`src/rtl/nh_lcd_bus_arbiter_pkg.sv`:
```
// Shared encodings, pin payload and idle constants for the LCD bus arbiter.
package nh_lcd_defines;

  localparam int unsigned DATA_W   = 8;
  localparam int unsigned STARVE_W = 16;

  typedef enum logic [1:0] {
    ST_IDLE       = 2'd0,
    ST_GRANT_CMD  = 2'd1,
    ST_GRANT_PIX  = 2'd2,
    ST_TURNAROUND = 2'd3
  } arb_state_e;

  typedef enum logic {
    OWNER_PIX = 1'b0,
    OWNER_CMD = 1'b1
  } owner_e;

  typedef struct packed {
    logic              cmd_mode;
    logic              write;
    logic              read;
    logic              data_out_en;
    logic [DATA_W-1:0] data;
  } lcd_pins_t;

  localparam logic              CMD_MODE_IDLE = 1'b1;
  localparam logic [DATA_W-1:0] DATA_IDLE     = 8'h00;

  localparam lcd_pins_t PINS_IDLE = '{
    cmd_mode:    CMD_MODE_IDLE,
    write:       1'b0,
    read:        1'b0,
    data_out_en: 1'b1,
    data:        DATA_IDLE
  };

  // Tie goes to whichever requester did not own the bus last.
  function automatic arb_state_e arbitrate(input logic cmd_req, input logic pix_req,
                                           input owner_e last_owner);
    if (cmd_req && (!pix_req || last_owner == OWNER_PIX)) begin
      return ST_GRANT_CMD;
    end
    if (pix_req) begin
      return ST_GRANT_PIX;
    end
    return ST_IDLE;
  endfunction

endpackage

```
`src/rtl/nh_lcd_bus_mux.sv`:
```
// Registered 2:1 LCD pin mux; idle-force parks the bus at its idle values.
module nh_lcd_bus_mux
  import nh_lcd_defines::*;
(
  input  logic      clk,
  input  logic      rst,
  input  logic      i_idle,
  input  owner_e    i_sel,
  input  lcd_pins_t i_cmd_pins,
  input  lcd_pins_t i_pix_pins,
  output lcd_pins_t o_pins
);

  lcd_pins_t pins_d;
  lcd_pins_t pins_q;

  always_comb begin
    pins_d = PINS_IDLE;
    if (!i_idle) begin
      pins_d = (i_sel == OWNER_CMD) ? i_cmd_pins : i_pix_pins;
    end
  end

  always_ff @(posedge clk) begin
    if (!rst) begin
      pins_q <= PINS_IDLE;
    end else begin
      pins_q <= pins_d;
    end
  end

  assign o_pins = pins_q;

endmodule

```
`src/rtl/nh_lcd_bus_arbiter.sv`:
```
// Arbitrates the shared 8-bit LCD bus between the command engine and pixel writer,
// with idle turnaround between owners and a starvation-driven pixel yield request.
module nh_lcd_bus_arbiter
  import nh_lcd_defines::*;
#(
  parameter int unsigned TURNAROUND    = 2,
  parameter int unsigned YIELD_TIMEOUT = 1024
) (
  input  logic              clk,
  input  logic              rst,
  input  logic              i_cmd_req,
  input  logic              i_cmd_done,
  output logic              o_cmd_gnt,
  input  logic              i_cmd_cmd_mode,
  input  logic              i_cmd_write,
  input  logic              i_cmd_read,
  input  logic              i_cmd_data_out_en,
  input  logic [DATA_W-1:0] i_cmd_data,
  output logic [DATA_W-1:0] o_cmd_rd_data,
  output logic              o_cmd_rd_stb,
  input  logic              i_pix_req,
  input  logic              i_pix_done,
  output logic              o_pix_gnt,
  output logic              o_pix_yield,
  input  logic              i_pix_cmd_mode,
  input  logic              i_pix_write,
  input  logic              i_pix_data_out_en,
  input  logic [DATA_W-1:0] i_pix_data,
  output logic              o_cmd_mode,
  output logic              o_write,
  output logic              o_read,
  output logic              o_data_out_en,
  output logic [DATA_W-1:0] o_data_out,
  input  logic [DATA_W-1:0] i_data_in,
  output logic [31:0]       debug
);

  localparam int unsigned TA_W = (TURNAROUND > 1) ? $clog2(TURNAROUND) : 1;
  localparam logic [TA_W-1:0] TA_LAST = TA_W'((TURNAROUND == 0) ? 0 : TURNAROUND - 1);

  arb_state_e          state_d, state_q;
  owner_e              last_d, last_q;
  logic [TA_W-1:0]     ta_d, ta_q;
  logic [STARVE_W-1:0] cnt_d, cnt_q;
  logic                yield_d, yield_q;
  logic                cmd_gnt_d, cmd_gnt_q;
  logic                pix_gnt_d, pix_gnt_q;
  logic                rd_stb_d, rd_stb_q;
  logic [DATA_W-1:0]   rd_data_d, rd_data_q;
  logic                bus_idle_c;
  owner_e              bus_sel_c;
  lcd_pins_t           cmd_pins, pix_pins, pins;

  assign cmd_pins = '{cmd_mode: i_cmd_cmd_mode, write: i_cmd_write, read: i_cmd_read,
                      data_out_en: i_cmd_data_out_en, data: i_cmd_data};
  assign pix_pins = '{cmd_mode: i_pix_cmd_mode, write: i_pix_write, read: 1'b0,
                      data_out_en: i_pix_data_out_en, data: i_pix_data};

  always_comb begin
    state_d   = state_q;
    last_d    = last_q;
    ta_d      = ta_q;
    cnt_d     = cnt_q;
    yield_d   = 1'b0;
    rd_stb_d  = 1'b0;
    rd_data_d = rd_data_q;

    unique case (state_q)
      ST_IDLE: state_d = arbitrate(i_cmd_req, i_pix_req, last_q);
      ST_GRANT_CMD, ST_GRANT_PIX: begin
        if ((state_q == ST_GRANT_CMD && i_cmd_done) || (state_q == ST_GRANT_PIX && i_pix_done)) begin
          state_d = (TURNAROUND == 0) ? ST_IDLE : ST_TURNAROUND;
          ta_d    = '0;
        end
      end
      ST_TURNAROUND: begin
        if (ta_q == TA_LAST) begin
          state_d = arbitrate(i_cmd_req, i_pix_req, last_q);
        end else begin
          ta_d = ta_q + TA_W'(1);
        end
      end
      default: state_d = ST_IDLE;
    endcase

    if (state_d == ST_GRANT_CMD) last_d = OWNER_CMD;
    if (state_d == ST_GRANT_PIX) last_d = OWNER_PIX;

    // Starvation only accrues across consecutive pixel-owned cycles.
    if (state_d != ST_GRANT_PIX) begin
      cnt_d = '0;
    end else if (state_q == ST_GRANT_PIX && i_cmd_req && cnt_q != '1) begin
      cnt_d = cnt_q + STARVE_W'(1);
    end
    yield_d = (state_q == ST_GRANT_PIX) && (state_d == ST_GRANT_PIX) &&
              (32'(cnt_q) >= 32'(YIELD_TIMEOUT));

    cmd_gnt_d = (state_d == ST_GRANT_CMD);
    pix_gnt_d = (state_d == ST_GRANT_PIX);

    // Pins follow an owner only while it holds the bus across the edge.
    bus_idle_c = !((state_q == state_d) &&
                   (state_q == ST_GRANT_CMD || state_q == ST_GRANT_PIX));
    bus_sel_c  = (state_q == ST_GRANT_PIX) ? OWNER_PIX : OWNER_CMD;

    if (o_read && state_q == ST_GRANT_CMD) begin
      rd_stb_d  = 1'b1;
      rd_data_d = i_data_in;
    end
  end

  always_ff @(posedge clk) begin
    if (!rst) begin
      state_q   <= ST_IDLE;
      last_q    <= OWNER_PIX;
      ta_q      <= '0;
      cnt_q     <= '0;
      yield_q   <= 1'b0;
      cmd_gnt_q <= 1'b0;
      pix_gnt_q <= 1'b0;
      rd_stb_q  <= 1'b0;
      rd_data_q <= '0;
    end else begin
      state_q   <= state_d;
      last_q    <= last_d;
      ta_q      <= ta_d;
      cnt_q     <= cnt_d;
      yield_q   <= yield_d;
      cmd_gnt_q <= cmd_gnt_d;
      pix_gnt_q <= pix_gnt_d;
      rd_stb_q  <= rd_stb_d;
      rd_data_q <= rd_data_d;
    end
  end

  nh_lcd_bus_mux u_bus_mux (
    .clk        (clk),
    .rst        (rst),
    .i_idle     (bus_idle_c),
    .i_sel      (bus_sel_c),
    .i_cmd_pins (cmd_pins),
    .i_pix_pins (pix_pins),
    .o_pins     (pins)
  );

  assign o_cmd_mode    = pins.cmd_mode;
  assign o_write       = pins.write;
  assign o_read        = pins.read;
  assign o_data_out_en = pins.data_out_en;
  assign o_data_out    = pins.data;

  assign o_cmd_gnt     = cmd_gnt_q;
  assign o_pix_gnt     = pix_gnt_q;
  assign o_pix_yield   = yield_q;
  assign o_cmd_rd_stb  = rd_stb_q;
  assign o_cmd_rd_data = rd_data_q;
  assign debug         = {12'd0, cnt_q, yield_q, last_q, state_q};

endmodule
```
`config.mk`:
```
export PLATFORM = ihp-sg13g2
export DESIGN_NAME = nh_lcd_bus_arbiter
export DESIGN_NICKNAME = d
export VERILOG_FILES = /design/src/rtl/nh_lcd_bus_arbiter_pkg.sv /design/src/rtl/nh_lcd_bus_mux.sv /design/src/rtl/nh_lcd_bus_arbiter.sv
export SDC_FILE = /design/constraint.sdc
export NUM_CORES = 1
export LEC_CHECK = 0
export ABC_AREA = 1
export BUFFER_PORTS_ARGS = -buffer_cell sg13g2_buf_4
export CORE_ASPECT_RATIO = 1.75
export CORE_MARGIN = 24
export CORE_UTILIZATION = 54
export DETAILED_ROUTE_END_ITERATION = 7
export PLACE_DENSITY = 0.87
export SLEW_MARGIN = 10
export SYNTH_ARGS = -nofsm -noshare
export SYNTH_HDL_FRONTEND = slang
export SYNTH_SLANG_ARGS = --single-unit
export TNS_END_PERCENT = 10
```
`constraint.sdc`:
```
create_clock -name clk -period 3.6 [get_ports clk]
set_input_delay 0.18 -clock clk [delete_from_list [all_inputs] [get_ports clk]]
set_output_delay 0.18 -clock clk [all_outputs]
set_load 0.1 [all_outputs]
```
# ---- Yosys cells after proc, flatten, opt, wreduce, memory -nomap -nowiden
# Index checks and enable logic that the tools add are counted.
dict set report totals {
  memories 0
  reg_bits 44
  ramBits 0
  input_bits 37
  romBits 0
  elab_cells 74
  latch_bits 0
}
dict set report classes {
  order_cmp 1
  reduce_logical 21
  div_mod_pow 0
  addsub 2
  shift 0
  n_eq_ne 9
  n_mux 24
  multipliers 0
  n_bitwise 3
}
# operator count
set ops {}
lappend ops {{$add A16 B1 Y16 const B} 1}
lappend ops {{$ge A16 B11 Y1 const B} 1}
lappend ops {{$mux W2} 8}
lappend ops {{$ne A16 B16 Y1 const B} 1}
lappend ops {{$mux W1} 13}
lappend ops {{$mux W12} 1}
lappend ops {{$logic_and A1 B1 Y1} 9}
lappend ops {{$eq A2 B2 Y1 const B} 3}
lappend ops {{$pmux W2 S3} 1}
lappend ops {{$reduce_or A2 Y1} 3}
lappend ops {{$eq A2 B1 Y1 const B} 2}
lappend ops {{$ne A2 B2 Y1 const B} 2}
lappend ops {{$reduce_and A2 Y1} 2}
lappend ops {{$logic_or A1 B1 Y1} 3}
lappend ops {{$not A1 Y1} 3}
lappend ops {{$reduce_or A3 Y1} 1}
lappend ops {{$eq A2 B2 Y1} 1}
lappend ops {{$logic_not A2 Y1} 1}
lappend ops {{$pmux W1 S2} 1}
lappend ops {{$reduce_bool A2 Y1} 1}
lappend ops {{$add A1 B1 Y1 const B} 1}
lappend ops {{$logic_not A1 Y1} 1}

# ---- Depth between registers and ports, before layout
dict set report logic_depth {
  depth_word 17
  depth_mapped 14
  depth_no_buf 13
}

# ---- By module
# A second synthesis with hierarchy kept.
dict set report unflattened {
  hier_cells 276
  area_unflattened_um2 4064.3
}
# module cells_each area_per_inst_um2 instances
set modules_own_cells {}
lappend modules_own_cells {nh_lcd_bus_arbiter 220 3091.7 1}
lappend modules_own_cells {nh_lcd_bus_mux 56 972.5 1}

# ---- Worst setup path after synthesis
# OpenSTA, ideal clock, no wires.
dict set report synth_timing {
  path_type {register to register}
  from {register cnt_q[1]}
  to {register cnt_q[9]}
  t_required_ns 3.480
  path_stages_with_launch 13
  t_arrival_ns 1.881
  setup_time_ns 0.120
  path_slack_ns 1.599
  cell_sequence {dfrbpq_1 nand2_2 nor3_2 nand4_1 nor3_2 nand4_1 nor3_2 nand3_1 buf_4 nand2_2 inv_8 nor2_2 nor2_1}
}
dict set report synth_via {
  elab_chain_cells 2
  elab_cells_between_ends 3
}
# item line_no
set synth_lines {}
lappend synth_lines {{from (decl)} nh_lcd_bus_arbiter.sv:44} ;# logic [STARVE_W-1:0] cnt_d, cnt_q;
lappend synth_lines {{from (signal assigned)} nh_lcd_bus_arbiter.sv:127} ;# cnt_q <= cnt_d;
lappend synth_lines {{parallel branches: the longest is 2 deep, another holds $add A16 B1 Y16} --}
# Parallel ways; which one is timed is not known.
# A chain may end at the register's enable or synchronous reset.

# ---- Final worst setup path
dict set report layout_timing {
  from {register cnt_q[1]}
  to {register cnt_q[3]}
}
# Same word-level chain as after synthesis.

==> impl_results.rst <==
.. list-table::
   :header-rows: 1

   * - Metric
     - Value
   * - Slew @ Worst Pin
     - 0.263 ns
   * - Status
     - completed
   * - Final Instance Count excl. Fillers
     - 402
   * - Layout overhead on the synthesized area
     - 39.6%
   * - Fin. max-slew vios
     - 0
   * - Number of gates given a new drive strength after cts
     - 0
   * - Cell taking the most area after synthesis
     - sg13g2_dfrbpq_1
   * - Yosys top cell area share
     - 0.533
   * - Post-Synthesis Cells
     - 266
   * - Worst IR drop on VDD
     - 2.38 mV
   * - Global-route wire length before repair
     - roughly 14 mm
   * - Count of port buffers added during placement
     - 80
   * - Metal4 Wirelength
     - 175 um
   * - Setup bufs post-CTS
     - 0
   * - Top-count cell post-synth
     - sg13g2_nand2_1
   * - Fraction of synthesized cell area in xor and xnor cells
     - 0.0395
   * - CTS sink count
     - 44
   * - Type of the tightest min-delay check
     - in2reg
   * - Setup repair after global routing missed its margin
     - false
   * - Post-synthesis register bit count
     - 44
   * - Global route total overflow
     - 0
   * - Required @ worst endpoint
     - about 3.7 ns
   * - Standard cell core area
     - 7160 um^2
   * - Tap cell count
     - 0
   * - Number of cell rows
     - 29
   * - Antenna violation net count after detailed routing
     - 0
   * - Antenna violations before repair
     - 0
   * - Number of distinct library cells after synthesis
     - 24
   * - Multiplexer fraction of the synthesized cell area
     - 0
   * - Complex-gate fraction of the synthesized area
     - 0.0934
   * - Final core utilization
     - 0.789
   * - Combinational family with the most area after synthesis
     - simple AND/OR/NAND/NOR gates
   * - Mean routed wirelength per cell
     - between 20 and 25 um
   * - Metal3 wire len
     - 3.44 mm
   * - Power per standard cell area
     - 198 nW/um^2
   * - Via count of the first global-routing pass
     - 1998
   * - Most area-consuming cells after synthesis
     - sg13g2_dfrbpq_1, sg13g2_nand2_1, sg13g2_a21oi_1
   * - Maximum operating frequency
     - 454 MHz
   * - Number of diodes
     - 0
   * - Fraction of the yosys area taken by sequential cells
     - 0.533
   * - Sum of routed wire segments on Metal2
     - 5.05 mm
   * - Critical path data arrival time
     - 2.31 ns
   * - DR DRC count
     - 0
   * - Synth Area per Inst
     - 15.2 um^2
   * - Sequential Area
     - around 2200 um^2
   * - H-tree depth reported by CTS
     - 3
   * - Worst Setup End Kind
     - register
   * - Critical path peak fanout
     - 8
   * - DIE WIDTH
     - 113 um
   * - Setup crit start kind
     - register
   * - Pin count of the biggest net entering global routing
     - 9
   * - Fraction of final layout cells with drive strength greater than 1
     - 0.264
   * - Total negative slack for setup checks
     - 0 ns
   * - Die Y-Extent
     - 162 um
   * - Final worst path period share
     - 0.611
   * - Count of vias placed by the detailed router
     - 1913
   * - Routability congestion estimate from global placement
     - 0.573
   * - Clock transition at the registers of the reported paths
     - 0.05 ns
   * - Max-fanout violation count
     - 0
   * - Number of nets in the layout
     - roughly 440
   * - Clock Skews
     - a little under 0.006 ns
   * - Hold-fix buffers, CTS
     - 0
   * - Initial DRC Count
     - 67
   * - Proportion of power drawn by flip-flops and latches
     - 0.622
   * - Iteration count of the initial detailed-routing pass
     - 4
   * - Lkg Pwr
     - 0.132 uW
   * - TritonCTS clock tree
     - built
   * - Type of the worst setup path
     - reg2reg
   * - Clock period minus final worst setup slack
     - 2.20 ns
   * - Die outline area
     - 18400 um^2
   * - Area of the multi-input gates
     - 1500 um^2
   * - Layout fillers
     - 318
   * - Fraction of the mapped netlist area in simple logic gates
     - 0.238
   * - Overall track demand over capacity in global routing
     - 0.0690
   * - Total instance count after detailed placement
     - roughly 400
   * - Switching Power
     - 274 uW
   * - CTS buffer count
     - 9
   * - Clock Path Buffers
     - 2
   * - Portion of total power attributed to combinational logic
     - 0.197
   * - Final hold violations
     - 0
   * - Clk pwr share
     - 0.181
   * - Reported max-cap violation count
     - 0
   * - Initial Utilization
     - 0.565
   * - Internal power contribution
     - ~840 uW
   * - Detailed Place HPWL
     - just over 7 mm
   * - Most instantiated cells after synthesis
     - sg13g2_nand2_1, sg13g2_dfrbpq_1, sg13g2_inv_1
   * - Synth warnings
     - 1
   * - Post-Route WL
     - 8.67 mm
   * - Post-Synthesis Cell Area
     - slightly above 4000 um^2
   * - Insertion delay of the later-clocked pin in the worst-skew pair
     - 0.22 ns
   * - Final Setup Violations
     - 0
   * - Post-detailed-route via-to-cell ratio
     - roughly 4.8
   * - Count of boundary I/O pins
     - 93
   * - Synth Flop Type
     - sg13g2_dfrbpq_1
   * - Cell chosen for the clock root
     - sg13g2_buf_4
   * - Sw Ratio
     - 0.246
   * - Tightest slew margin relative to the limit
     - 0.895
-- sequential cells by signal, summed over array words and instances (netlist names) --
| signal | flops |
|---|---|
| o_cmd_gnt | 1 |
| o_pix_gnt | 1 |
| cnt_q | 16 |
| ta_q | 1 |
| state_q | 2 |
| u_bus_mux.o_pins | 12 |
| o_cmd_rd_data | 8 |
| o_pix_yield | 1 |
| last_q | 1 |
| o_cmd_rd_stb | 1 |
-- final cells by class --
cell class,instances,share of cell area
clock buffers,9,0.0231
clock inverters,4,0.00386
inverters,32,0.0334
multi-input cells,166,0.266
flip-flops and latches,44,0.382
tie cells,56,0.0720
repair buffers,91,0.220
-- per-stage QoR --
| step | hold WS (ns) | setup WS (ns) | area (um^2) | total power [uW] |
|---|---|---|---|---|
| floorplan | 0.276 | 1.60 | 4430 | 859 |
| global placement | 0.277 | 1.54 | 5490 | 919 |
| detailed placement | 0.281 | 1.40 | 5490 | 922 |
| CTS | 0.102 | 1.39 | 5640 | 1130 |
| global route | 0.0965 | 1.10 | 5640 | 1160 |
| finish | 0.120 | 1.40 | 5640 | 1120 |
-- cell usage in the layout, fill, tap and decap left out, types with 12 or more instances in the layout --
cell,count
sg13g2_buf_4,89
sg13g2_nand2_1,48
sg13g2_dfrbpq_1,44
sg13g2_tiehi,44
sg13g2_inv_1,34
sg13g2_a21oi_1,27
sg13g2_nor2_1,20
sg13g2_nand3_1,19
sg13g2_o21ai_1,13
sg13g2_tielo,12
-- critical path, cell delays in order (launching register included) --
cell	delay, ns
sg13g2_dfrbpq_1	0.24
sg13g2_nand2_2	0.10
sg13g2_nor3_2	0.14
sg13g2_nand4_1	0.24
sg13g2_nor3_2	0.20
sg13g2_nand4_1	0.22
sg13g2_nor3_2	0.15
sg13g2_nand3_1	0.27
sg13g2_nand2_2	0.21
sg13g2_inv_8	0.05
sg13g2_buf_1	0.15
sg13g2_nor2_2	0.07
sg13g2_nor2_1	0.04
-- power groups by stage --
| stage | Sequential (uW) | Clock, uW | Combinational (uW) |
|---|---|---|---|
| 2_1_floorplan | 764 | 0 | 95.0 |
| 3_3_place_gp | 703 | 0 | 216 |
| 3_5_place_dp | 703 | 0 | 219 |
| 4_1_cts | 694 | 212 | 219 |
| 5_1_grt | 695 | 229 | 235 |
| 6_report | 694 | 202 | 220 |
-- metal layers --
layer / up-vias / share of wire / track usage
Metal5: - / 0 / 0
Metal4: 0 / 0.020 / 0
Metal3: 26 / 0.40 / 0.0959
Metal2: 806 / 0.58 / 0.190
Metal1: 1081 / - / -
-- path summary, 6_finish.rpt --
kind | from | to | slack (ns) | cells past startpoint
worst max-delay path | cnt_q[1] | cnt_q[3] | 1.40 | 12
worst min-delay path | i_cmd_read | u_bus_mux.o_pins[9] | 0.12 | 2
worst max register to register | cnt_q[1] | cnt_q[3] | 1.40 | 12
worst min register to register | o_cmd_rd_data[3] | o_cmd_rd_data[3] | 0.29 | 2
-- cells by family (layout without fill, tap and decap cells) --
kind of cell | after synthesis | after routing
AOI/OAI and AO/OA | 41 | 41
xor gates and xnor gates | 11 | 11
buffers and inverters | 54 | 136
DFF | 44 | 44
other | 2 | 56
and+or+nand+nor | 114 | 114
Note: power is estimated with default switching activity, not from simulation.
